The PDK used here is ASAP7 with modified .lib files: the timing, capacitance and power values were changed, while the .lef, .gds and wire RC files are unchanged. All results below are for the modified .lib, and differ from what the original PDK gives.

<file path="config.mk">
export PLATFORM = asap7
export DESIGN_NAME = alu_arbiter
export DESIGN_NICKNAME = d
export VERILOG_FILES = /design/src/rtl/alu_pkg.sv /design/src/rtl/alu.sv /design/src/rtl/rr_arbiter.sv /design/src/rtl/alu_arbiter.sv
export SDC_FILE = /design/constraint.sdc
export NUM_CORES = 1
export LEC_CHECK = 0
export BUFFER_PORTS_ARGS = -buffer_cell BUFx2_ASAP7_75t_R
export CAP_MARGIN = 20
export CORE_UTILIZATION = 35
export CORNER = TC
export CTS_BUF_LIST = BUFx16f_ASAP7_75t_R
export CTS_CLUSTER_SIZE = 28
export DETAILED_ROUTE_END_ITERATION = 16
export GPL_TIMING_DRIVEN = 0
export MAX_ROUTING_LAYER = M5
export PLACE_DENSITY = 0.52
export SKIP_LAST_GASP = 1
export SYNTH_ARGS = -nofsm -noshare
export SYNTH_HDL_FRONTEND = slang
export SYNTH_HIERARCHICAL = 1
export SYNTH_MINIMUM_KEEP_SIZE = 0
export SYNTH_SLANG_ARGS = --single-unit
export TC_NLDM_LIB_FILES = /design/modified/asap7sc7p5t_AO_RVT_TT_nldm_211120.lib /design/modified/asap7sc7p5t_INVBUF_RVT_TT_nldm_220122.lib /design/modified/asap7sc7p5t_OA_RVT_TT_nldm_211120.lib /design/modified/asap7sc7p5t_SIMPLE_RVT_TT_nldm_211120.lib /design/modified/asap7sc7p5t_SEQ_RVT_TT_nldm_220123.lib
</file>
<file path="constraint.sdc">
# times in ps, capacitances in fF
create_clock -name clk -period 1280 [get_ports clk]
set_input_delay 256 -clock clk [delete_from_list [all_inputs] [get_ports clk]]
set_output_delay 256 -clock clk [all_outputs]
set_load 5 [all_outputs]
</file>
<file path="src/rtl/alu_pkg.sv">
// +--------------------------------------------------------------------+
// | alu_pkg : ALU opcode encoding shared by alu and alu_arbiter        |
// | Rev 1.0                                                            |
// +--------------------------------------------------------------------+
`default_nettype none

package alu_pkg;

    typedef enum logic [4:0] {
        ALU_MOV = 5'b00000,
        ALU_ADD,
        ALU_SUB,
        ALU_AND,
        ALU_OR,
        ALU_XOR,
        ALU_SLL,
        ALU_SRL,
        ALU_SRA,
        ALU_EQ,
        ALU_NE,
        ALU_LTU,
        ALU_GTU,
        ALU_GEU,
        ALU_LT,
        ALU_GT,
        ALU_GE,
        ALU_LUI = 5'b10001
    } alu_op_t;

    localparam logic [4:0] ALU_OP_LAST = 5'b10001;

    function automatic logic is_undef_op(input logic [4:0] ctrl);
        return ctrl > ALU_OP_LAST;
    endfunction

endpackage

`default_nettype wire

</file>
<file path="src/rtl/alu.sv">
// +--------------------------------------------------------------------+
// | alu : combinational 32-bit ALU; compares evaluate srcb OP srca     |
// | Rev 1.0                                                            |
// +--------------------------------------------------------------------+
`default_nettype none

module alu
    import alu_pkg::*;
(
    input  logic [31:0] srca,
    input  logic [31:0] srcb,
    input  logic [4:0]  ctrl,
    output logic [31:0] res,
    output logic        flag
);

    logic w_slt;
    logic w_ult;

    assign w_slt = $signed(srcb) < $signed(srca);
    assign w_ult = srcb < srca;

    always_comb begin
        res  = 'x;
        flag = 1'b0;
        case (ctrl)
            ALU_MOV: res = srca;
            ALU_ADD: res = srcb + srca;
            ALU_SUB: res = srcb - srca;
            ALU_AND: res = srcb & srca;
            ALU_OR:  res = srcb | srca;
            ALU_XOR: res = srcb ^ srca;
            ALU_SLL: res = srcb << srca[4:0];
            ALU_SRL: res = srcb >> srca[4:0];
            ALU_SRA: res = $unsigned($signed(srcb) >>> srca[4:0]);
            ALU_EQ:  flag = (srcb == srca);
            ALU_NE:  flag = (srcb != srca);
            ALU_LTU: flag = w_ult;
            ALU_GTU: flag = (srcb > srca);
            ALU_GEU: flag = !w_ult;
            ALU_LT:  flag = w_slt;
            ALU_GT:  flag = ($signed(srcb) > $signed(srca));
            ALU_GE:  flag = !w_slt;
            ALU_LUI: res = {srcb[15:0], 16'h0000};
            default: begin
                res  = 'x;
                flag = 1'bx;
            end
        endcase
        // Compare ops return the flag as a 0/1 result as well.
        if (ctrl >= ALU_EQ && ctrl <= ALU_GE) begin
            res = {31'b0, flag};
        end
    end

endmodule

`default_nettype wire

</file>
<file path="src/rtl/rr_arbiter.sv">
// +--------------------------------------------------------------------+
// | rr_arbiter : combinational round-robin pick starting at prio       |
// | Rev 1.0                                                            |
// +--------------------------------------------------------------------+
`default_nettype none

module rr_arbiter #(
    parameter int NREQ = 2,
    parameter int IDW  = $clog2(NREQ)
) (
    input  logic [NREQ-1:0] req,
    input  logic [IDW-1:0]  prio,
    output logic [NREQ-1:0] gnt,
    output logic [IDW-1:0]  idx
);

    int   w_j;
    logic w_found;

    always_comb begin
        gnt     = '0;
        idx     = '0;
        w_found = 1'b0;
        w_j     = 0;
        for (int k = 0; k < NREQ; k++) begin
            w_j = int'(prio) + k;
            if (w_j >= NREQ) begin
                w_j = w_j - NREQ;
            end
            if (!w_found && req[w_j]) begin
                w_found  = 1'b1;
                gnt[w_j] = 1'b1;
                idx      = IDW'(w_j);
            end
        end
    end

endmodule

`default_nettype wire

</file>
<file path="src/rtl/alu_arbiter.sv">
// +--------------------------------------------------------------------+
// | alu_arbiter : round-robin sharing of one ALU, one response slot    |
// | Rev 1.0                                                            |
// +--------------------------------------------------------------------+
`default_nettype none

module alu_arbiter
    import alu_pkg::*;
#(
    parameter int NREQ = 2,
    parameter int IDW  = $clog2(NREQ)
) (
    input  logic                  clk,
    input  logic                  rst_n,
    input  logic [NREQ-1:0]       req_valid,
    output logic [NREQ-1:0]       req_ready,
    input  logic [NREQ-1:0][31:0] req_srca,
    input  logic [NREQ-1:0][31:0] req_srcb,
    input  logic [NREQ-1:0][4:0]  req_ctrl,
    output logic [NREQ-1:0]       rsp_valid,
    input  logic [NREQ-1:0]       rsp_ready,
    output logic [31:0]           rsp_res,
    output logic                  rsp_flag,
    output logic                  rsp_err
);

    localparam logic [0:0] c_EMPTY = 1'b0;
    localparam logic [0:0] c_FULL  = 1'b1;

    logic [0:0]      r_state;
    logic [0:0]      w_state_nxt;
    logic [IDW-1:0]  r_prio;
    logic [IDW-1:0]  r_owner;
    logic [31:0]     r_res;
    logic            r_flag;
    logic            r_err;

    logic [NREQ-1:0] w_gnt;
    logic [IDW-1:0]  w_gnt_idx;
    logic [IDW-1:0]  w_prio_nxt;
    logic            w_pop;
    logic            w_slot_free;
    logic            w_grant;

    logic [31:0]     w_srca;
    logic [31:0]     w_srcb;
    logic [4:0]      w_ctrl;
    logic [31:0]     w_alu_res;
    logic            w_alu_flag;
    logic            w_err;

    rr_arbiter #(
        .NREQ (NREQ),
        .IDW  (IDW)
    ) u_rr_arbiter (
        .req  (req_valid),
        .prio (r_prio),
        .gnt  (w_gnt),
        .idx  (w_gnt_idx)
    );

    assign w_srca = req_srca[w_gnt_idx];
    assign w_srcb = req_srcb[w_gnt_idx];
    assign w_ctrl = req_ctrl[w_gnt_idx];

    alu u_alu (
        .srca (w_srca),
        .srcb (w_srcb),
        .ctrl (w_ctrl),
        .res  (w_alu_res),
        .flag (w_alu_flag)
    );

    assign w_err       = is_undef_op(w_ctrl);
    assign w_pop       = (r_state == c_FULL) && rsp_ready[r_owner];
    assign w_slot_free = (r_state == c_EMPTY) || w_pop;
    assign w_grant     = rst_n && w_slot_free && (|req_valid);
    assign w_prio_nxt  = (w_gnt_idx == IDW'(NREQ - 1)) ? '0 : w_gnt_idx + 1'b1;

    always_ff @(posedge clk) begin
        if (!rst_n) begin
            r_state <= c_EMPTY;
        end else begin
            r_state <= w_state_nxt;
        end
    end

    always_comb begin
        w_state_nxt = r_state;
        if (w_grant) begin
            w_state_nxt = c_FULL;
        end else if (w_pop) begin
            w_state_nxt = c_EMPTY;
        end
    end

    always_comb begin
        req_ready = '0;
        rsp_valid = '0;
        if (w_grant) begin
            req_ready = w_gnt;
        end
        if (r_state == c_FULL) begin
            rsp_valid[r_owner] = 1'b1;
        end
    end

    // Undefined codes are masked here so the ALU's X outputs never reach a flop.
    always_ff @(posedge clk) begin
        if (!rst_n) begin
            r_prio  <= '0;
            r_owner <= '0;
            r_res   <= '0;
            r_flag  <= 1'b0;
            r_err   <= 1'b0;
        end else if (w_grant) begin
            r_prio  <= w_prio_nxt;
            r_owner <= w_gnt_idx;
            r_res   <= w_err ? 32'h0 : w_alu_res;
            r_flag  <= w_err ? 1'b0 : w_alu_flag;
            r_err   <= w_err;
        end
    end

    assign rsp_res  = r_res;
    assign rsp_flag = r_flag;
    assign rsp_err  = r_err;

endmodule

`default_nettype wire
</file>
<file path="asap7_excerpts/config.mk">
# Some lines of asap7/config.mk
# The design's config.mk overrides what is set with ?=.
export DONT_USE_CELLS          = *x1p*_ASAP7* *xp*_ASAP7*
export DONT_USE_CELLS          += SDF* ICG*
export MIN_ROUTING_LAYER       ?= M2
export MIN_CLK_ROUTING_LAYER   ?= M4
export MAX_ROUTING_LAYER       ?= M7
</file>
<file path="asap7_excerpts/tech.lef">
# Some lines of asap7/lef/asap7_tech_1x_201209.lef
LAYER M1
  TYPE ROUTING ;
  DIRECTION VERTICAL ;
  PITCH 0.036 ;
  WIDTH 0.018 ;
END M1
LAYER M2
  TYPE ROUTING ;
  DIRECTION HORIZONTAL ;
  WIDTH 0.018 ;
  PITCH 0.045 0.036 ;
END M2
LAYER M3
  TYPE ROUTING ;
  DIRECTION VERTICAL ;
  PITCH 0.036 ;
  WIDTH 0.018 ;
END M3
LAYER M4
  TYPE ROUTING ;
  DIRECTION HORIZONTAL ;
  PITCH 0.048 ;
  WIDTH 0.024 ;
END M4
LAYER M5
  TYPE ROUTING ;
  DIRECTION VERTICAL ;
  PITCH 0.048 ;
  WIDTH 0.024 ;
END M5
LAYER M6
  TYPE ROUTING ;
  DIRECTION HORIZONTAL ;
  PITCH 0.064 ;
  WIDTH 0.032 ;
END M6
LAYER M7
  TYPE ROUTING ;
  DIRECTION VERTICAL ;
  PITCH 0.064 ;
  WIDTH 0.032 ;
  TYPE ROUTING ;
  DIRECTION VERTICAL ;
END M7
# Some lines of asap7/lef/asap7sc7p5t_28_R_1x_220121a.lef
SITE asap7sc7p5t
  CLASS CORE ;
  SIZE 0.054 BY 0.270 ;
END asap7sc7p5t
</file>
<file path="asap7_excerpts/setRC.tcl">
# Some lines of asap7/setRC.tcl
# Resistance in kohm and capacitance in fF, per um of wire. Final timing uses extracted values instead.
set_layer_rc -layer M2 -resistance 4.62311E-02 -capacitance 1.84542E-01
set_layer_rc -layer M3 -resistance 3.63251E-02 -capacitance 1.53955E-01
set_layer_rc -layer M4 -resistance 2.03083E-02 -capacitance 1.89434E-01
set_layer_rc -layer M5 -resistance 1.93005E-02 -capacitance 1.71593E-01
set_layer_rc -layer M6 -resistance 1.18619E-02 -capacitance 1.76146E-01
set_layer_rc -layer M7 -resistance 1.25311E-02 -capacitance 1.47030E-01
set_wire_rc -signal -resistance 3.23151E-02 -capacitance 1.73323E-01
set_wire_rc -clock -resistance 5.13971E-02 -capacitance 1.44549E-01
</file>
<file path="asap7_excerpts/modified/cells.lib">
/* Modified .lib (not the original ASAP7 values) */
/* Excerpt of the modified library that the flow read. Cells: for some kinds of gate, the type with
   the most instances after synthesis of run 1. Some cells of the worst setup path after layout of
   run 1 are included. Delay tables are given for some arcs of that path, cut to the rows and
   columns near its slews and loads. Where several tables fit an arc's edges, the slowest sets its
   delay; tables that set no delay on this path are left out. The other tables are samples, cut to
   their first index points. All files have the units and conditions of the first. Everything else
   is left out. */
/* /design/modified/asap7sc7p5t_AO_RVT_TT_nldm_211120.lib (modified) */
library (asap7sc7p5t_AO_RVT_TT_nldm_211120) {
  delay_model : table_lookup;
  capacitive_load_unit (1,ff);
  leakage_power_unit : "1pW";
  time_unit : "1ps";
  voltage_unit : "1V";
  nom_voltage : 0.7;
  lu_table_template (delay_template_7x7_x1) {
    variable_1 : input_net_transition;
    variable_2 : total_output_net_capacitance;
  }
  power_lut_template (power_template_7x7_x1) {
    variable_1 : input_transition_time;
    variable_2 : total_output_net_capacitance;
  }
  cell (AO21x1_ASAP7_75t_R) {
    area : 0.08748;
    leakage_power () {
      value : 124.973;
    }
    pin (Y) {
      direction : output;
      function : "(A1 * A2) + (B)";
      internal_power () {
        related_pin : "B";
        when : "(!A1 * !A2)";
        rise_power (power_template_7x7_x1) {
          index_1 ("5, 10");
          index_2 ("0.72, 1.44");
          values ( \
            "0.0818683, 0.0851521", \
            "0.0784987, 0.081597" \
          );
        }
      }
    }
    pin (A1) {
      direction : input;
      capacitance : 0.567145;
      rise_capacitance : 0.567145;
      fall_capacitance : 0.558429;
    }
    pin (A2) {
      direction : input;
      capacitance : 0.58142;
      rise_capacitance : 0.58142;
      fall_capacitance : 0.581002;
    }
    pin (B) {
      direction : input;
      capacitance : 0.582152;
      rise_capacitance : 0.5758;
      fall_capacitance : 0.582152;
    }
  }
  cell (AOI211x1_ASAP7_75t_R) {
    area : 0.17496;
    pin (Y) {
      direction : output;
      function : "(!A1 * !B * !C) + (!A2 * !B * !C)";
      timing () {
        related_pin : "C";
        timing_sense : negative_unate;
        timing_type : combinational;
        when : "(!A1 * A2 * !B)";
        cell_fall (delay_template_7x7_x1) {
          index_1 ("10, 20");
          index_2 ("1.44, 2.88, 5.76");
          values ( \
            "12.926, 18.2689, 28.6798", \
            "16.6718, 22.1343, 32.5513" \
          );
        }
      }
    }
    pin (A1) {
      direction : input;
      capacitance : 0.837779;
      rise_capacitance : 0.829628;
      fall_capacitance : 0.837779;
    }
    pin (A2) {
      direction : input;
      capacitance : 0.923159;
      rise_capacitance : 0.907059;
      fall_capacitance : 0.923159;
    }
    pin (B) {
      direction : input;
      capacitance : 0.898285;
      rise_capacitance : 0.884302;
      fall_capacitance : 0.898285;
    }
    pin (C) {
      direction : input;
      capacitance : 0.983474;
      rise_capacitance : 0.983474;
      fall_capacitance : 0.98278;
    }
  }
}
/* /design/modified/asap7sc7p5t_INVBUF_RVT_TT_nldm_220122.lib (modified) */
library (asap7sc7p5t_INVBUF_RVT_TT_nldm_211120) {
  lu_table_template (delay_template_7x7_x1) {
    variable_1 : input_net_transition;
    variable_2 : total_output_net_capacitance;
  }
  cell (BUFx2_ASAP7_75t_R) {
    area : 0.0729;
    leakage_power () {
      value : 181.447;
    }
    pin (Y) {
      direction : output;
      function : "A";
    }
    pin (A) {
      direction : input;
      capacitance : 0.443452;
      rise_capacitance : 0.443452;
      fall_capacitance : 0.443411;
    }
  }
  cell (BUFx6f_ASAP7_75t_R) {
    area : 0.1458;
    pin (Y) {
      direction : output;
      function : "A";
      timing () {
        related_pin : "A";
        timing_sense : positive_unate;
        timing_type : combinational;
        cell_fall (delay_template_7x7_x1) {
          index_1 ("10, 20, 40, 80");
          index_2 ("5.76, 11.52");
          values ( \
            "23.5247, 27.9702", \
            "27.7051, 32.1511", \
            "34.9307, 39.5312", \
            "44.9737, 49.7661" \
          );
        }
      }
    }
    pin (A) {
      direction : input;
      capacitance : 0.998382;
      rise_capacitance : 0.997403;
      fall_capacitance : 0.998382;
    }
  }
  cell (INVx1_ASAP7_75t_R) {
    area : 0.04374;
    leakage_power () {
      value : 49.1124;
    }
    pin (Y) {
      direction : output;
      function : "!A";
    }
    pin (A) {
      direction : input;
      capacitance : 0.52074;
      rise_capacitance : 0.52074;
      fall_capacitance : 0.520503;
    }
  }
  cell (INVx2_ASAP7_75t_R) {
    area : 0.05832;
    pin (Y) {
      direction : output;
      function : "!A";
      timing () {
        related_pin : "A";
        timing_sense : negative_unate;
        timing_type : combinational;
        cell_fall (delay_template_7x7_x1) {
          index_1 ("20, 40, 80");
          index_2 ("5.76, 11.52");
          values ( \
            "11.2262, 17.006", \
            "15.0235, 21.5531", \
            "20.2371, 28.9974" \
          );
        }
      }
    }
    pin (A) {
      direction : input;
      capacitance : 1.00196;
      rise_capacitance : 1.00196;
      fall_capacitance : 1.00095;
    }
  }
}
/* /design/modified/asap7sc7p5t_OA_RVT_TT_nldm_211120.lib (modified) */
library (asap7sc7p5t_OA_RVT_TT_nldm_211120) {
  lu_table_template (delay_template_7x7_x1) {
    variable_1 : input_net_transition;
    variable_2 : total_output_net_capacitance;
  }
  power_lut_template (power_template_7x7_x1) {
    variable_1 : input_transition_time;
    variable_2 : total_output_net_capacitance;
  }
  cell (OA21x2_ASAP7_75t_R) {
    area : 0.10206;
    leakage_power () {
      value : 305.854;
    }
    pin (Y) {
      direction : output;
      function : "(A1 * B) + (A2 * B)";
      timing () {
        related_pin : "A2";
        timing_sense : positive_unate;
        timing_type : combinational;
        cell_rise (delay_template_7x7_x1) {
          index_1 ("5, 10");
          index_2 ("1.44, 2.88, 5.76");
          values ( \
            "23.562, 27.7855, 35.1028", \
            "25.2527, 29.4776, 36.7916" \
          );
        }
      }
      internal_power () {
        related_pin : "B";
        when : "(!A1 * A2)";
        rise_power (power_template_7x7_x1) {
          index_1 ("5, 10");
          index_2 ("1.44, 2.88, 5.76");
          values ( \
            "0.121859, 0.127747, 0.133722", \
            "0.119261, 0.124972, 0.131099" \
          );
        }
      }
    }
    pin (A1) {
      direction : input;
      capacitance : 0.493669;
      rise_capacitance : 0.486959;
      fall_capacitance : 0.493669;
    }
    pin (A2) {
      direction : input;
      capacitance : 0.520553;
      rise_capacitance : 0.519692;
      fall_capacitance : 0.520553;
    }
    pin (B) {
      direction : input;
      capacitance : 0.509662;
      rise_capacitance : 0.509662;
      fall_capacitance : 0.502949;
    }
  }
}
/* /design/modified/asap7sc7p5t_SIMPLE_RVT_TT_nldm_211120.lib (modified) */
library (asap7sc7p5t_SIMPLE_RVT_TT_nldm_211120) {
  lu_table_template (delay_template_7x7_x1) {
    variable_1 : input_net_transition;
    variable_2 : total_output_net_capacitance;
  }
  power_lut_template (power_template_7x7_x1) {
    variable_1 : input_transition_time;
    variable_2 : total_output_net_capacitance;
  }
  cell (AND2x2_ASAP7_75t_R) {
    area : 0.08748;
    leakage_power () {
      value : 149.786;
    }
    pin (Y) {
      direction : output;
      function : "(A * B)";
      timing () {
        related_pin : "A";
        timing_sense : positive_unate;
        timing_type : combinational;
        cell_rise (delay_template_7x7_x1) {
          index_1 ("5, 10, 20");
          index_2 ("1.44, 2.88, 5.76");
          values ( \
            "13.1465, 15.5707, 19.7825", \
            "13.9659, 16.3828, 20.6109", \
            "15.5278, 17.9405, 22.1578" \
          );
        }
      }
      internal_power () {
        related_pin : "B";
        rise_power (power_template_7x7_x1) {
          index_1 ("5, 10");
          index_2 ("1.44, 2.88");
          values ( \
            "0.166342, 0.173873", \
            "0.163129, 0.170577" \
          );
        }
      }
    }
    pin (A) {
      direction : input;
      capacitance : 0.454326;
      rise_capacitance : 0.454326;
      fall_capacitance : 0.441897;
    }
    pin (B) {
      direction : input;
      capacitance : 0.494743;
      rise_capacitance : 0.494463;
      fall_capacitance : 0.494743;
    }
  }
  cell (FAx1_ASAP7_75t_R) {
    area : 0.20412;
    pin (CON) {
      direction : output;
      function : "(!A * !B) + (!A * !CI) + (!B * !CI)";
      timing () {
        related_pin : "CI";
        timing_sense : negative_unate;
        timing_type : combinational;
        when : "(!A * B)";
        cell_rise (delay_template_7x7_x1) {
          index_1 ("5, 10");
          index_2 ("0.72, 1.44, 2.88");
          values ( \
            "13.1557, 17.2947, 25.4037", \
            "14.2513, 18.3731, 26.4888" \
          );
        }
      }
    }
    pin (SN) {
      direction : output;
      function : "(A * B * !CI) + (A * !B * CI) + (!A * B * CI) + (!A * !B * !CI)";
    }
    pin (A) {
      direction : input;
      capacitance : 1.29714;
      rise_capacitance : 1.29454;
      fall_capacitance : 1.29714;
    }
    pin (B) {
      direction : input;
      capacitance : 1.41766;
      rise_capacitance : 1.41706;
      fall_capacitance : 1.41766;
    }
    pin (CI) {
      direction : input;
      capacitance : 1.06107;
      rise_capacitance : 1.05953;
      fall_capacitance : 1.06107;
    }
  }
  cell (MAJx2_ASAP7_75t_R) {
    area : 0.13122;
    leakage_power () {
      value : 294.962;
    }
    pin (Y) {
      direction : output;
      function : "(A * B) + (A * C) + (B * C)";
    }
    pin (A) {
      direction : input;
      capacitance : 0.424309;
      rise_capacitance : 0.42405;
      fall_capacitance : 0.424309;
    }
    pin (B) {
      direction : input;
      capacitance : 0.800674;
      rise_capacitance : 0.794327;
      fall_capacitance : 0.800674;
    }
    pin (C) {
      direction : input;
      capacitance : 0.680897;
      rise_capacitance : 0.680897;
      fall_capacitance : 0.680306;
    }
  }
  cell (NAND2x1_ASAP7_75t_R) {
    area : 0.08748;
    leakage_power () {
      value : 98.5343;
    }
    pin (Y) {
      direction : output;
      function : "(!A) + (!B)";
      timing () {
        related_pin : "A";
        timing_sense : negative_unate;
        timing_type : combinational;
        cell_rise (delay_template_7x7_x1) {
          index_1 ("40, 80");
          index_2 ("0.72, 1.44");
          values ( \
            "13.4388, 15.9518", \
            "18.3905, 21.9539" \
          );
        }
      }
    }
    pin (A) {
      direction : input;
      capacitance : 0.940674;
      rise_capacitance : 0.940674;
      fall_capacitance : 0.906272;
    }
    pin (B) {
      direction : input;
      capacitance : 0.940814;
      rise_capacitance : 0.939401;
      fall_capacitance : 0.940814;
    }
  }
  cell (NOR2x1_ASAP7_75t_R) {
    area : 0.08748;
    leakage_power () {
      value : 118.991;
    }
    pin (Y) {
      direction : output;
      function : "(!A * !B)";
      timing () {
        related_pin : "A";
        timing_sense : negative_unate;
        timing_type : combinational;
        cell_rise (delay_template_7x7_x1) {
          index_1 ("5, 10");
          index_2 ("0.72, 1.44, 2.88");
          values ( \
            "6.7422, 8.78036, 12.7955", \
            "7.83449, 9.88874, 13.9248" \
          );
        }
      }
    }
    pin (A) {
      direction : input;
      capacitance : 1.05143;
      rise_capacitance : 1.01193;
      fall_capacitance : 1.05143;
    }
    pin (B) {
      direction : input;
      capacitance : 1.06804;
      rise_capacitance : 1.06804;
      fall_capacitance : 1.06545;
    }
  }
  cell (OR3x1_ASAP7_75t_R) {
    area : 0.08748;
    leakage_power () {
      value : 140.277;
    }
    pin (Y) {
      direction : output;
      function : "(A) + (B) + (C)";
      timing () {
        related_pin : "A";
        timing_sense : positive_unate;
        timing_type : combinational;
        cell_rise (delay_template_7x7_x1) {
          index_1 ("5, 10, 20");
          index_2 ("0.72, 1.44");
          values ( \
            "12.3734, 15.2195", \
            "13.9318, 16.7725", \
            "16.6055, 19.4531" \
          );
        }
      }
    }
    pin (A) {
      direction : input;
      capacitance : 0.467292;
      rise_capacitance : 0.467292;
      fall_capacitance : 0.465635;
    }
    pin (B) {
      direction : input;
      capacitance : 0.436919;
      rise_capacitance : 0.427977;
      fall_capacitance : 0.436919;
    }
    pin (C) {
      direction : input;
      capacitance : 0.437145;
      rise_capacitance : 0.427369;
      fall_capacitance : 0.437145;
    }
  }
  cell (XNOR2x2_ASAP7_75t_R) {
    area : 0.16038;
    leakage_power () {
      value : 272.018;
    }
    pin (Y) {
      direction : output;
      function : "(A * B) + (!A * !B)";
      timing () {
        related_pin : "A";
        timing_sense : negative_unate;
        timing_type : combinational;
        when : "!B";
        cell_fall (delay_template_7x7_x1) {
          index_1 ("20, 40");
          index_2 ("1.44, 2.88");
          values ( \
            "30.446, 33.3024", \
            "34.1282, 36.9884" \
          );
        }
      }
    }
    pin (A) {
      direction : input;
      capacitance : 1.00183;
      rise_capacitance : 0.997445;
      fall_capacitance : 1.00183;
    }
    pin (B) {
      direction : input;
      capacitance : 0.968558;
      rise_capacitance : 0.968558;
      fall_capacitance : 0.860843;
    }
  }
}
/* /design/modified/asap7sc7p5t_SEQ_RVT_TT_nldm_220123.lib (modified) */
library (asap7sc7p5t_SEQ_RVT_TT_nldm_220123) {
  lu_table_template (delay_template_7x7) {
    variable_1 : input_net_transition;
    variable_2 : total_output_net_capacitance;
  }
  cell (DFFHQNx1_ASAP7_75t_R) {
    area : 0.2916;
    leakage_power () {
      value : 234.332;
    }
    pin (QN) {
      direction : output;
      function : "IQN";
      timing () {
        related_pin : "CLK";
        timing_sense : non_unate;
        timing_type : rising_edge;
        cell_rise (delay_template_7x7) {
          index_1 ("5, 10, 20");
          index_2 ("0.72, 1.44");
          values ( \
            "37.0396, 40.8892", \
            "38.4029, 42.2569", \
            "40.977, 44.832" \
          );
        }
      }
    }
    pin (CLK) {
      direction : input;
      capacitance : 0.417768;
      rise_capacitance : 0.417531;
      fall_capacitance : 0.417768;
    }
    pin (D) {
      direction : input;
      capacitance : 0.491763;
      rise_capacitance : 0.491763;
      fall_capacitance : 0.489021;
    }
    ff (IQN,IQNN) {
      clocked_on : "CLK";
      next_state : "!D";
    }
  }
}
</file>
Results with the modified .lib:
* After elaboration in Yosys (flattened, before gate mapping) *
Cells that the tools add are included.

storage, ports and cells
  register bits after elaboration = 37
  input port bits = 144
  output and inout port bits = 38

cells by class
  $add $sub $neg = 6
  magnitude comparators = 16
  equality and inequality tests = 19
  shifts and indexed selects = 3
  mux-type cells = 37
  bitwise logic cells = 5
  reductions and logical operators = 16

operator list
  kind                                                   count
  one-hot mux 32 bit (10 select lines)                   1
  two-way mux 32 bit                                     8
  >= comparator 32 x 1 -> 1 bit (second input constant)  2
  > comparator 32 bit                                    2
  < comparator 32 x 3 -> 1 bit (second input constant)   2
  < comparator 32 bit                                    2
  == test 5 x 4 -> 1 bit (second input constant)         8
  adder 32 bit                                           1
  AND 32 bit                                             1
  == test 32 bit                                         1
  >= comparator 32 x 3 -> 1 bit (second input constant)  1
  inequality test 32 bit                                 1
  OR 32 bit                                              1
  left shift 32 x 5 -> 32 bit                            1
  right shift 32 x 5 -> 32 bit                           1
  >>> shifter 32 x 5 -> 32 bit                           1
  subtractor 32 x 3 -> 32 bit (second input constant)    1
  subtractor 32 bit                                      1
  XOR 32 bit                                             1
  == test 5 x 3 -> 1 bit (second input constant)         4
  two-way mux 1 bit                                      18
  == test 5 x 2 -> 1 bit (second input constant)         2
  == test 5 bit (second input constant)                  2
  two-way mux 5 bit                                      2
  22 further kinds                                       37

* Logic depth before layout (Yosys ltp) *
Gate-level depths: netlist of run 1.

  word-level depth = 16
  depth in mapped cells = 23
  mapped depth without buffers = 18

* Hierarchy *
Netlist of run 1, hierarchy kept.

by module, submodules not included
  module       instances  cells an instance  area an instance (um2)
  alu          1          1,559              157.989
  alu_arbiter  1          299                33.621
  rr_arbiter   1          4                  0.350

* Worst setup path after synthesis of run 1 *
OpenSTA, ideal clock, no wires.

  kind = in2reg
  start point = input req_valid[0]
  end point = register r_res[0], in the netlist rsp_res[0]
  setup time = 5.4 ps
  arrival = 809.2 ps
  data required time = 1,274.6 ps
  setup slack = 465.5 ps
  cell stages on the path = 23
  path through = INVx2 OA21x2 BUFx6f BUFx2 AND2x2 AO21x1 BUFx6f BUFx4f BUFx6f BUFx2 NAND2x1 INVx1 FAx1 MAJx2 OA21x2 OR2x2 AOI21x1 OA211x2 OR2x2 AO221x1 AO21x1 AO221x1 AO32x2

on the way
  word-level cells in the longest chain between the ends = 14

RTL lines
  element                                                     line                  RTL
  start, declared                                             alu_arbiter.sv:15     input logic [NREQ-1:0] req_valid,
  two-way mux 1 bit (implied by the code) (3 in series)       rr_arbiter.sv:30      if (!w_found && req[w_j]) begin
  two-way mux 1 bit                                           rr_arbiter.sv:30
  logical NOT 1 bit                                           rr_arbiter.sv:30
  logical AND 1 bit                                           rr_arbiter.sv:30
  two-way mux 1 bit (*)                                       rr_arbiter.sv:30
  via w_gnt_idx                                               alu_arbiter.sv:39     logic [IDW-1:0] w_gnt_idx;
  two-way mux 32 bit (implied by the code) (*) (2 in series)  alu_arbiter.sv:62     assign w_srca = req_srca[w_gnt_idx];
  via w_srca[0]                                               alu_arbiter.sv:45     logic [31:0] w_srca;
  < comparator 32 bit, on equally long branches               alu.sv:21, alu.sv:20
  logical NOT 1 bit, on equally long branches                 alu.sv:40, alu.sv:43
  one-hot mux 1 bit (9 select lines)                          alu.sv:26             case (ctrl)
  two-way mux 32 bit (*)                                      alu.sv:51             if (ctrl >= ALU_EQ && ctrl <= ALU_GE) begin
  via w_alu_res[0]                                            alu_arbiter.sv:48     logic [31:0] w_alu_res;
  two-way mux 32 bit (*)                                      alu_arbiter.sv:119    r_res <= w_err ? 32'h0 : w_alu_res;
  end signal, assigned                                        alu_arbiter.sv:119
  end, declared                                               alu_arbiter.sv:34     logic [31:0] r_res;

The timed path passes the listed nets; every way through them passes the cells marked *. The select of a mux whose other input is x is not followed.
A chain may end at the register's enable or synchronous reset.

* Worst setup path in the final report of run 1 *
  start point = input req_valid[0]
  end point = register r_res[30], in the netlist rsp_res[30]

on the way
  word-level cells in the longest chain between the ends = 13

RTL lines
  element                                                     line                RTL
  two-way mux 1 bit (implied by the code) (3 in series)       rr_arbiter.sv:30
  two-way mux 1 bit                                           rr_arbiter.sv:30
  logical NOT 1 bit                                           rr_arbiter.sv:30
  logical AND 1 bit                                           rr_arbiter.sv:30
  two-way mux 1 bit (*)                                       rr_arbiter.sv:30
  via w_gnt_idx                                               alu_arbiter.sv:39
  two-way mux 32 bit (implied by the code) (*) (2 in series)  alu_arbiter.sv:62
  via w_srca[0]                                               alu_arbiter.sv:45
  subtractor 32 bit (tied with other cells)                   alu.sv:29           ALU_SUB: res = srcb - srca;
  one-hot mux 32 bit (10 select lines) (*)                    alu.sv:26
  two-way mux 32 bit (*)                                      alu.sv:51
  via w_alu_res[30]                                           alu_arbiter.sv:48
  two-way mux 32 bit (*)                                      alu_arbiter.sv:119

Marked as above.

* Use of the excerpt's cells after synthesis of run 1 *
instances and area
  cell                           count  area of all instances (um2)
  AO21x1                         275    24.057
  AND2x2                         206    18.021
  BUFx2                          149    10.862
  INVx1                          133    5.817
  OA21x2                         128    13.064
  NAND2x1                        103    9.010
  NOR2x1                         73     6.386
  OR3x1                          67     5.861
  MAJx2                          60     7.873
  XNOR2x2                        59     9.462
  DFFHQNx1                       37     10.789
  AOI211x1                       15     2.624
  BUFx6f                         13     1.895
  FAx1                           2      0.408
  INVx2                          2      0.117
  types not in the excerpt (32)  540    65.712
  all cells                      1,862  191.960

* Slew, load and delay along the final worst setup path of run 1 *
Loads are pin plus wire capacitance. Wire resistance can move a delay away from a plain table lookup.

start of the path
  kind = in2reg
  input arrival = 256.0 ps

arc by arc
  cell      arc        edges         wire delay to the input (ps)  input slew (ps)  load (fF)  cell delay (ps)  output arrival (ps)
  BUFx2     A -> Y     fall -> fall  0.0                           0.1              3.35       24.3             280.3
  INVx2     A -> Y     fall -> rise  0.3                           19.2             1.86       7.4              288.0
  OA21x2    A2 -> Y    rise -> rise  0.1                           8.3              1.80       25.6             313.7
  BUFx6f    A -> Y     rise -> rise  0.3                           16.1             10.37      27.3             341.3
  INVx2     A -> Y     rise -> fall  2.2                           25.8             9.04       14.9             358.4
  BUFx2     A -> Y     fall -> fall  0.4                           23.5             12.09      49.0             407.8
  AO21x1    A1 -> Y    fall -> fall  6.7                           61.2             1.09       39.1             453.6
  BUFx6f    A -> Y     fall -> fall  0.1                           14.8             8.31       27.1             480.7
  BUFx4f    A -> Y     fall -> fall  1.1                           18.0             10.28      33.8             515.6
  BUFx6f    A -> Y     fall -> fall  1.3                           28.2             9.56       33.2             550.1
  BUFx2     A -> Y     fall -> fall  0.2                           20.0             11.37      47.8             598.1
  NAND2x1   A -> Y     fall -> rise  1.2                           53.9             0.66       14.9             614.2
  INVx1     A -> Y     rise -> fall  0.1                           14.5             1.16       6.5              620.7
  FAx1      CI -> CON  fall -> rise  0.1                           7.2              1.89       20.3             641.1
  MAJx2     C -> Y     rise -> rise  0.1                           42.9             1.51       22.5             663.7
  OA21x2    A2 -> Y    rise -> rise  0.1                           9.4              1.21       24.3             688.2
  OA211x2   A2 -> Y    rise -> rise  0.1                           12.7             1.19       31.1             719.4
  AOI211x1  C -> Y     rise -> fall  0.1                           14.9             3.02       20.4             739.9
  OAI21x1   A1 -> Y    fall -> rise  0.7                           54.3             5.83       52.5             793.1
  AO21x1    A1 -> Y    rise -> rise  2.8                           75.4             1.70       34.8             830.6
  XNOR2x2   A -> Y     rise -> fall  0.4                           22.7             1.24       30.5             861.5
  AO221x1   B2 -> Y    fall -> fall  0.2                           8.9              1.51       35.5             897.1
  OA21x2    A1 -> Y    fall -> fall  0.3                           20.0             0.92       30.3             927.7
  AO32x2    A1 -> Y    fall -> fall  0.2                           10.9             0.53       36.3             964.2

end of the path
  arrival = 964.2 ps
  data required time = 1,320.3 ps
  setup slack = 356.1 ps

Results with the modified .lib:
==> qor.txt, run 1 <==
critical path's top delay family: compound AO/OA/AOI/OAI gates
async set-or-reset flop fraction in the synthesized netlist: 0%
dominant cells by area after synthesis: AO21x1 13%, AND2x2 9.4%, OA211x2 7.7%
ANT nets after route: 0
TritonCTS Buffers: 5
syn_area_per_cell: 0.103 um^2
clock-pin slew on the worst setup and hold paths: 12 ps
placed inst area: 210 um^2
PortBufs: 181
area of the multi-input gates: 161 um^2
die height: 25.4 um
pre-CTS setup slack: 311 ps
slowest CP cell: OAI21x1
nets@finish: 2196
final wirelength: 8030 um
Post-CTS Resized: 0
Hold Violations, Final: 0
share of the synthesized area in the top cell type: 12.5%
Total Routing Usage GR: 18.6%
final setup vio count: 0
area of the core: 543 um^2
filler instances: 2956
Post-Synthesis Net Count: 2008
Synth cell types: 47
CP bufs+invs: 10
I/O Pins: 182
Initial DRT Pass Iterations: 4
Root Driver: BUFx16f
critical path class: in -> reg
placer's final routability congestion estimate: 0.831
detail-routed net length per standard cell: 3.61 um
CTS tree: done
DRC viols: 0
Synth Flop Type: DFFHQNx1
Register Area: 10.8 um^2
layout cell share with drive strength beyond 1: 54.1%
Worst-Skew Late Latency: 46 ps
final worst slack: 356 ps
HPWL after detailed placement: 6700 um
first-pass GRT wire length: 11100 um
vias in the first global route: 17166
Layout area overhead: 10.5%
Initial Util: 35.4%
Gate Count Post-Synth: 1862
via count: 20098
maxcap violations: 0
CP max FO: 10
vias per cell: 9.04
RSZ-0062 raised after global routing: no
Tot Pwr: 0.407 mW
VDD IR max: 620 uV
DRT iter0 DRCs: 527
Leakage: 231 nW
mapped cell area: 192 um^2
maximum clock rate: 1080 MHz
simple-gate area share of the yosys netlist: 27.1%
r2r setup slk: 549 ps
Rel. slew slack: 69.8%
Seq/Total Area, Yosys: 5.62%
post-route cell area: 212 um^2
row count: 86
largest family of logic cells by synthesized area: compound AO/OA/AOI/OAI gates
final worst-path cycle share: 72.2%
Clock Skews: 2.04 ps
largest net degree at the start of global routing: 14
Compound-Gate Fraction of Synth Area: 44.4%
hold-fix buffers at CTS: 0
flops & latches, synth: 37
CP Capture Type: flip-flop
required time of the critical path: 1320 ps
# Post-CTS Setup Buffers: 0
Synth area leader: AO21x1
die footprint: 646 um^2
Worst path max stage delay: 52 ps
Least-Margin Pin Slew: 96.5 ps
crit-path cells: BUFx2 > INVx2 > OA21x2 > BUFx6f > INVx2 > BUFx2 > AO21x1 > BUFx6f > BUFx4f > BUFx6f > BUFx2 > NAND2x1 > INVx1 > FAx1 > MAJx2 > OA21x2 > OA211x2 > AOI211x1 > OAI21x1 > AO21x1 > XNOR2x2 > AO221x1 > OA21x2 > AO32x2
CTS Sinks: 37
Final Max Slew Viols: 0
Period minus WS final: 924 ps
post-route setup TNS: 0 ps
global route total overflow: 0
CTS H-Tree Depth: 2
xor/xnor share of the synthesized area: 7.95%
outcome: completed
Antenna diodes: 0
Startpoint Class: input pin
synth warn: 34
maximum clock path buffer count: 2
fraction of the mapped netlist area in adder cells: 4.31%
WP data arrival: 964 ps
die width: 25.4 um
path category of the worst min-delay check: reg -> reg
power per cell area: 1920 nW/um^2
cell usage in the layout (no fill, tap or decap), types with 15 or more instances in the layout:
master	instances
AND2x2	206
AND3x1	36
AO21x1	275
AO221x1	34
AO32x1	21
AO32x2	30
AOI211x1	15
AOI21x1	49
BUFx2	330
DFFHQNx1	37
INVx1	133
MAJx2	60
NAND2x1	103
NOR2x1	73
OA211x2	127
OA21x2	128
OA22x2	16
OAI21x1	31
OR2x2	59
OR3x1	67
OR4x1	25
XNOR2x2	59
XOR2x2	34
sequential cells by signal, indices dropped and copies added (netlist names):
register and cells:
rsp_err 1, rsp_flag 1, r_owner 1, r_prio 1
rsp_res 32, r_state 1
stage by stage:
step	util, %	instances	hold slack [ps]
after detailed placement	38.7	2215	51.7
after global routing	39.1	2223	53.3
after global placement	38.7	2215	51.8
after floorplan	-	1862	67.2
after CTS	39.1	2223	51.9
final	39.1	2223	51.7
power breakdown:
group,internal [mW],total [mW],switching [mW]
Combinational,0.141,0.331,0.191
Sequential,0.0396,0.0405,0.000838
Clock,0.0215,0.0349,0.0134
area by class of cell:
class / count / area share, %
multi-input combinational: 1513 / 75.9
buffer: 177 / 6.77
timing repair buffer: 181 / 6.22
sequential: 37 / 5.09
inverter: 135 / 2.80
tap: 172 / 2.37
clock buffer: 5 / 0.756
clock inverter: 3 / 0.124
worst register-to-register path, delay by kind of cell, from the launching register on:
family	cells	stage delay, ps
buffers and inverters	9	256
DFF	1	37
xor gates and xnor gates	1	31
adders and majority gates	2	43
AOI/OAI and AO/OA	10	345
and+or+nand+nor	1	16
logic make-up (layout without fill, tap and decap cells):
group                    count (synthesis)  in the layout
AO/OA/AOI/OAI                          770            770
adder cells (fa/ha/maj)                 62             62
AND/OR/NAND/NOR                        586            586
XOR/XNOR                                95             95
flip-flops                              37             37
buffers and inverters                  312            501
synth_stat cells (all sizes together), types with 25 or more instances:
library cell,count
AO21,277
OR4,25
OR3,67
OR2,59
XNOR2,61
MAJ,60
AND2,206
BUF,177
AO32,51
INV,135
AO221,34
DFFHQN,37
AND3,36
XOR2,34
OAI21,31
NOR2,74
NAND2,103
OA21,128
AOI21,49
OA211,127
metal layers:
metal	part of all wire [%]	GRT usage, %	wire length (um)
M6	0	-	0
M7	0	-	0
M2	35	31.6	2770
M3	47	29.0	3760
M4	15	5.84	1220
M5	3.4	3.19	277
path summary, 6_finish.rpt:
| kind | from | to | cells past startpoint |
|---|---|---|---|
| worst min register to register | rsp_res[16]$_SDFFE_PN0P_ | rsp_res[16]$_SDFFE_PN0P_ | 2 |
| worst max register to register | r_prio$_SDFFE_PN0P_ | rsp_res[30]$_SDFFE_PN0P_ | 23 |
| worst min-delay path | rsp_res[16]$_SDFFE_PN0P_ | rsp_res[16]$_SDFFE_PN0P_ | 2 |
| worst max-delay path | req_valid[0] | rsp_res[30]$_SDFFE_PN0P_ | 24 |
(Power assumes the default switching activity.)
==> run 2, diff against run 1 <==
--- a/config.mk
+++ b/config.mk
@@ -14,7 +14,7 @@
 export DETAILED_ROUTE_END_ITERATION = 16
 export GPL_TIMING_DRIVEN = 0
 export MAX_ROUTING_LAYER = M5
-export PLACE_DENSITY = 0.52
+export PLACE_DENSITY = 0.54
 export SKIP_LAST_GASP = 1
 export SYNTH_ARGS = -nofsm -noshare
 export SYNTH_HDL_FRONTEND = slang
==> constraint.sdc (replaced) <==
# times in ps, capacitances in fF
create_clock -name clk -period 775 [get_ports clk]
set_input_delay 155 -clock clk [delete_from_list [all_inputs] [get_ports clk]]
set_output_delay 155 -clock clk [all_outputs]
set_load 5 [all_outputs]
Results with the modified .lib:
==> run 2 against run 1 <==
Largest power group unchanged. Cell area about the same. Largest cell class unchanged. Non-clock buffer count shrank 2. Clock power rose by 68%.
==> qor.txt, run 2 (synthesis gave the netlist of run 1 again) <==
largest net degree at the start of global routing: 20 (was 14)
WL M4: 1050 um (was 1220 um)
leading cell type in the layout, fill and taps excluded: BUFx2 (unchanged)
via count: 19986 (was 20098)
Worst-Skew Late Latency: 46 ps (about the same)
Routed M3 length: 3740 um (was 3760 um)
RSZ-0062 raised after global routing: no (unchanged)
die width: 25.4 um (unchanged)
die footprint: 646 um^2 (unchanged)
critical path class: in -> reg (unchanged)
crit-path cells: BUFx2 > INVx2 > OA21x2 > BUFx6f > BUFx3 > BUFx2 > AND2x2 > AO21x1 > BUFx2 > OR3x1 > AOI21x1 > AOI21x1 > OR2x2 > BUFx2 > BUFx2 > OAI21x1 > OAI21x1 > AO221x1 > AO221x1 > AND2x2 > AO32x2 (was BUFx2 > INVx2 > OA21x2 > BUFx6f > INVx2 > BUFx2 > AO21x1 > BUFx6f > BUFx4f > BUFx6f > BUFx2 > NAND2x1 > INVx1 > FAx1 > MAJx2 > OA21x2 > OA211x2 > AOI211x1 > OAI21x1 > AO21x1 > XNOR2x2 > AO221x1 > OA21x2 > AO32x2)
area of the core: 543 um^2 (unchanged)
layout cell share with drive strength beyond 1: 54.1% (about the same)
final worst-path cycle share: 98.2%
hold_sp: rsp_res[18]$_SDFFE_PN0P_ (was rsp_res[16]$_SDFFE_PN0P_)
die height: 25.4 um (unchanged)
vias per cell: 9.00 (was 9.04)
clock-pin slew on the worst setup and hold paths: 12 ps (about the same)
first-pass GRT wire length: 11100 um (about the same)
Clock Skews: 2.04 ps (about the same)
R2R Path End: rsp_res[12]$_SDFFE_PN0P_ (was rsp_res[30]$_SDFFE_PN0P_)
CP Capture Type: flip-flop (unchanged)
final setup vio count: 0 (unchanged)
Initial Util: 35.4% (unchanged)
WHS Path Cells: 2 (unchanged)
filler instances: 2945 (was 2956)
HPWL after detailed placement: 6590 um (was 6700 um)
slowest CP cell: BUFx2 (was OAI21x1)
critical path's top delay family: compound AO/OA/AOI/OAI gates (unchanged)
global route total overflow: 0 (unchanged)
path category of the worst min-delay check: reg -> reg (unchanged)
Root Driver: BUFx16f (unchanged)
CP max FO: 10 (unchanged)
power per cell area: 3170 nW/um^2 (was 1920 nW/um^2)
vias in the first global route: 16987 (was 17166)
TritonCTS Buffers: 5 (unchanged)
Crit path top cell by count: BUFx2
Rel. slew slack: 71.1% (was 69.8%)
CTS Sinks: 37 (unchanged)
outcome: completed (unchanged)
PortBufs: 181 (unchanged)
maximum clock rate: 1310 MHz
nets@finish: 2194 (was 2196)
hold slack: 52.3 ps (was 51.7 ps)
hold-fix buffers at CTS: 0 (unchanged)
Final Max Slew Viols: 0 (unchanged)
VDD IR max: 1280 uV (was 620 uV)
DRT iter0 DRCs: 538 (was 527)
Hold Violations, Final: 0 (unchanged)
area of the multi-input gates: 161 um^2 (unchanged)
maximum clock path buffer count: 2 (unchanged)
pre-CTS setup slack: -94.5 ps (was 311 ps)
reg-to-reg startpoint: r_prio$_SDFFE_PN0P_ (unchanged)
post-route setup TNS: 0 ps (unchanged)
CP bufs+invs: 8 (was 10)
CTS tree: done (unchanged)
Largest register FFs: 32 (unchanged)
required time of the critical path: 816 ps (was 1320 ps)
WP data arrival: 802 ps (was 964 ps)
Tot Pwr: 0.672 mW (was 0.407 mW)
detail-routed net length per standard cell: 3.55 um (was 3.61 um)
commonest cells after routing, fill and taps aside: 327 x BUFx2, 275 x AO21x1, 206 x AND2x2 (was 330 x BUFx2, 275 x AO21x1, 206 x AND2x2)
final wirelength: 7900 um (was 8030 um)
row count: 86 (unchanged)
Layout area overhead: 10.4% (was 10.5%)
maxcap violations: 0 (unchanged)
Total Routing Usage GR: 18.4% (was 18.6%)
r2r setup slk: 107 ps (was 549 ps)
R2R depth: 21 (was 23)
Period minus WS final: 761 ps
DRC viols: 0 (unchanged)
placer's final routability congestion estimate: 0.824 (was 0.831)
Initial DRT Pass Iterations: 5 (was 4)
final worst slack: 14.0 ps (was 356 ps)
Antenna diodes: 0 (unchanged)
CTS H-Tree Depth: 2 (unchanged)
Min-Delay Endpoint: rsp_res[18]$_SDFFE_PN0P_ (was rsp_res[16]$_SDFFE_PN0P_)
post-route cell area: 212 um^2 (about the same)
M2 wire length: 2880 um (was 2770 um)
Register Area: 10.8 um^2 (unchanged)
I/O Pins: 182 (unchanged)
CP startpoint: req_valid[0] (unchanged)
Least-Margin Pin Slew: 92.5 ps (was 96.5 ps)
Worst path max stage delay: 49 ps (was 52 ps)
placed inst area: 210 um^2 (unchanged)
ANT nets after route: 0 (unchanged)
Startpoint Class: input pin (unchanged)
Leakage: 231 nW (about the same)
run 2: cell types whose count changed in the layout (fill, tap and decap cells not counted), sizes merged:
cell / previous run / this run
BUF: 363 / 361
run 2: how the worst max path moves through the flow:
| stage | end | cells after the start | slack, ps |
|---|---|---|---|
| after detailed placement | rsp_res[20]$_SDFFE_PN0P_ | 24 | -95 |
| after CTS | rsp_res[24]$_SDFFE_PN0P_ | 23 | 20 |
| after floorplan | rsp_res[0]$_SDFFE_PN0P_ | 23 | 61 |
| final | rsp_res[12]$_SDFFE_PN0P_ | 21 | 14 |
| after global routing | rsp_res[18]$_SDFFE_PN0P_ | 19 | 3 |
| after global placement | rsp_res[20]$_SDFFE_PN0P_ | 24 | -93 |
run 2: final cells by class:
type / count / area share (%)
multi-input combinational: 1513 / 75.9
buffer: 174 / 6.67
timing repair buffer: 182 / 6.27
sequential: 37 / 5.09
inverter: 135 / 2.80
tap: 172 / 2.37
clock buffer: 5 / 0.757
clock inverter: 3 / 0.124
run 2: stage by stage:
step	utilization (%)	cells
final	39.0	2221
after global routing	39.0	2221
after CTS	39.0	2222
after detailed placement	38.7	2215
after global placement	38.7	2215
after floorplan	-	1862
run 2: report_power, final:
group	switching (mW)	internal (mW)
clock network	0.0232	0.0355
logic	0.314	0.232
registers	0.00138	0.0654
total	0.338	0.333
run 2: per-layer routing:
layer | track usage (%) | up-vias | share of wire [%]
M7 | - | - | 0
M6 | - | 0 | 0
M5 | 2.15 | 0 | 2.7
M4 | 3.38 | 229 | 13
M3 | 29.2 | 1924 | 47
M2 | 33.4 | 10790 | 36
M1 | - | 7043 | -
run 2: timing repair:
| action | in CTS | in global routing |
|---|---|---|
| cloned | 0 | 0 |
| pin swaps | 1 | 0 |
| setup buffers | 1 | 0 |
| gates resized for setup | 1 | 0 |
| endpoints found under the setup margin | 11 | 1 |
run 2: worst min-delay path, delay by kind of cell, from the launching register on:
family / cells / cell delay (ps)
flops: 1 / 37
buf+inv: 1 / 5
compound gates: 1 / 20
==> run 3, diff against run 2 <==
--- a/config.mk
+++ b/config.mk
@@ -14,7 +14,7 @@
 export DETAILED_ROUTE_END_ITERATION = 16
 export GPL_TIMING_DRIVEN = 0
 export MAX_ROUTING_LAYER = M5
-export PLACE_DENSITY = 0.54
+export PLACE_DENSITY = 0.6
 export SKIP_LAST_GASP = 1
 export SYNTH_ARGS = -nofsm -noshare
 export SYNTH_HDL_FRONTEND = slang
==> constraint.sdc (replaced) <==
# times in ps, capacitances in fF
create_clock -name clk -period 775 [get_ports clk]
set_input_delay 155 -clock clk [delete_from_list [all_inputs] [get_ports clk]]
set_output_delay 155 -clock clk [all_outputs]
set_load 0.5 [all_outputs]
Results with the modified .lib:
==> run 3 against run 2 <==
Cell area is essentially flat. Worst setup slack gained 8.2 ps. Critical endpoint is now rsp_res[20]$_SDFFE_PN0P_. Sequential power is essentially flat. Die area is the same. Critical path depth shrank 1. Clock power shrank 0.9%. Sequential cell count is the same. Wire length shrank 3.6%.
==> qor.txt, run 3 (synthesis gave the netlist of run 1 again) <==
outcome: completed (unchanged)
final wirelength: 7610 um (was 7900 um)
path category of the worst min-delay check: reg -> reg (unchanged)
CP startpoint: req_valid[0] (unchanged)
WL M4: 1290 um (was 1050 um)
Period minus WS final: 753 ps (was 761 ps)
maximum clock rate: 1330 MHz (was 1310 MHz)
hold-fix buffers at CTS: 0 (unchanged)
clock-pin slew on the worst setup and hold paths: 12 ps (about the same)
Worst-Skew Late Latency: 47 ps (was 46 ps)
CTS H-Tree Depth: 2 (unchanged)
Internal Pwr Total: 0.333 mW (about the same)
CTS Sinks: 37 (unchanged)
critical path class: in -> reg (unchanged)
Routed M3 length: 3510 um (was 3740 um)
layout cell share with drive strength beyond 1: 54.1% (about the same)
commonest cells after routing, fill and taps aside: 325 x BUFx2, 275 x AO21x1, 206 x AND2x2 (was 327 x BUFx2, 275 x AO21x1, 206 x AND2x2)
placed inst area: 210 um^2 (unchanged)
sw frac: 49.4% (was 50.4%)
Comb power frac: 81.0% (was 81.3%)
Rel. slew slack: 69.5% (was 71.1%)
Clock Skews: 2.76 ps (was 2.04 ps)
die footprint: 646 um^2 (unchanged)
hold_sp: rsp_res[18]$_SDFFE_PN0P_ (unchanged)
RSZ-0062 raised after global routing: no (unchanged)
Leakage: 231 nW (about the same)
Initial DRT Pass Iterations: 4 (was 5)
maximum clock path buffer count: 2 (unchanged)
CTS tree: done (unchanged)
final setup vio count: 0 (unchanged)
Hold Violations, Final: 0 (unchanged)
area of the core: 543 um^2 (unchanged)
detail-routed net length per standard cell: 3.43 um (was 3.55 um)
crit-path cells: BUFx2 > INVx2 > OA21x2 > BUFx6f > INVx2 > BUFx2 > AO21x1 > BUFx2 > INVx1 > FAx1 > MAJx2 > OA21x2 > OA211x2 > AOI211x1 > OAI21x1 > AO21x1 > XOR2x2 > AO221x1 > AND2x2 > AO32x2 (was BUFx2 > INVx2 > OA21x2 > BUFx6f > BUFx3 > BUFx2 > AND2x2 > AO21x1 > BUFx2 > OR3x1 > AOI21x1 > AOI21x1 > OR2x2 > BUFx2 > BUFx2 > OAI21x1 > OAI21x1 > AO221x1 > AO221x1 > AND2x2 > AO32x2)
reg-to-reg startpoint: r_prio$_SDFFE_PN0P_ (unchanged)
CP Capture Type: flip-flop (unchanged)
DRT iter0 DRCs: 627 (was 538)
pre-CTS setup slack: -93.9 ps (was -94.5 ps)
power per cell area: 3110 nW/um^2 (was 3170 nW/um^2)
Final Max Slew Viols: 0 (unchanged)
Psw: 0.325 mW (was 0.338 mW)
post-route cell area: 212 um^2 (about the same)
Startpoint Class: input pin (unchanged)
I/O Pins: 182 (unchanged)
nets@finish: 2195 (was 2194)
Worst path max stage delay: 56 ps (was 49 ps)
final worst-path cycle share: 97.1% (was 98.2%)
post-route setup TNS: 0 ps (unchanged)
die width: 25.4 um (unchanged)
DRC viols: 0 (unchanged)
Root Driver: BUFx16f (unchanged)
row count: 86 (unchanged)
vias in the first global route: 17139 (was 16987)
HPWL after detailed placement: 6350 um (was 6590 um)
Layout area overhead: 10.5% (was 10.4%)
slowest CP cell: BUFx2 (unchanged)
Crit path top cell by count: BUFx2 (unchanged)
R2R Path End: rsp_res[20]$_SDFFE_PN0P_ (was rsp_res[12]$_SDFFE_PN0P_)
ANT nets after route: 0 (unchanged)
R2R depth: 19 (was 21)
global route total overflow: 0 (unchanged)
critical path's top delay family: compound AO/OA/AOI/OAI gates (unchanged)
WP data arrival: 788 ps (was 802 ps)
Tot Pwr: 0.658 mW (was 0.672 mW)
WHS Path Cells: 2 (unchanged)
CP bufs+invs: 7 (was 8)
Min-Delay Endpoint: rsp_res[18]$_SDFFE_PN0P_ (unchanged)
Largest register FFs: 32 (unchanged)
Total Routing Usage GR: 17.6% (was 18.4%)
Least-Margin Pin Slew: 97.6 ps (was 92.5 ps)
final worst slack: 22.2 ps (was 14.0 ps)
largest net degree at the start of global routing: 20 (unchanged)
hold slack: 52.2 ps (was 52.3 ps)
vias per cell: 9.00 (about the same)
die height: 25.4 um (unchanged)
clock network fraction of total power: 8.8% (was 8.7%)
VDD IR max: 1020 uV (was 1280 uV)
Antenna diodes: 0 (unchanged)
placer's final routability congestion estimate: 0.833 (was 0.824)
TritonCTS Buffers: 5 (unchanged)
Initial Util: 35.4% (unchanged)
M2 wire length: 2610 um (was 2880 um)
leading cell type in the layout, fill and taps excluded: BUFx2 (unchanged)
required time of the critical path: 810 ps (was 816 ps)
Seq pwr share: 10.2% (was 9.9%)
first-pass GRT wire length: 10700 um (was 11100 um)
r2r setup slk: 111 ps (was 107 ps)
PortBufs: 181 (unchanged)
CP max FO: 17 (was 10)
via count: 20000 (was 19986)
maxcap violations: 0 (unchanged)
==> run 3: cell types whose count changed in the layout (fill, tap and decap cells not counted), sizes merged <==
cell,delta
BUF,+1
==> run 3: what timing repair did <==
action	4_1_cts	5_1_grt
setup buffers	1	0
setup endpoints to repair	12	3
resized for setup	1	3
pin swaps	1	0
hold endpoints to repair	0	0
==> run 3: final cells by class <==
type	instances	area, um^2
Fill cell	2827	331
Multi-Input combinational cell	1513	161
Buffer	175	14.3
Timing Repair Buffer	182	13.3
Sequential cell	37	10.8
Inverter	135	5.93
Tap cell	172	5.02
Clock buffer	5	1.60
Clock inverter	3	0.262
==> run 3: worst max-delay path by stage <==
stage / endpoint / slack, ps / cells after the start
floorplan: rsp_res[0]$_SDFFE_PN0P_ / 61 / 23
global placement: rsp_res[20]$_SDFFE_PN0P_ / -90 / 24
detailed placement: rsp_res[20]$_SDFFE_PN0P_ / -94 / 24
CTS: rsp_res[12]$_SDFFE_PN0P_ / 21 / 21
global route: rsp_res[20]$_SDFFE_PN0P_ / 1 / 20
finish: rsp_res[20]$_SDFFE_PN0P_ / 22 / 20
==> run 3: tightest hold or removal path: stages (launching register included) <==
cell	delay, ps
DFFHQNx1	37
INVx1	5
AO32x1	20
==> run 3: metal layers <==
metal  share of wire, %  GRT usage (%)
M2                   34           31.5
M3                   46           27.5
M4                   17           4.88
M5                  2.5           1.82
M6                    0              -
M7                    0              -
==> run 3: per-stage QoR <==
stage,cells,utilization (%)
floorplan,1862,-
global placement,2215,38.7
detailed placement,2215,38.7
CTS,2222,39.0
global route,2222,39.1
finish,2222,39.1
==> run 3: power by group through the flow <==
stage | Combinational (mW) | Sequential (mW) | Clock (mW)
5_1_grt | 0.547 | 0.0670 | 0.0608
4_1_cts | 0.521 | 0.0669 | 0.0593
2_1_floorplan | 0.419 | 0.0683 | 0
6_report | 0.533 | 0.0669 | 0.0583
3_3_place_gp | 0.519 | 0.0684 | 0
3_5_place_dp | 0.520 | 0.0684 | 0
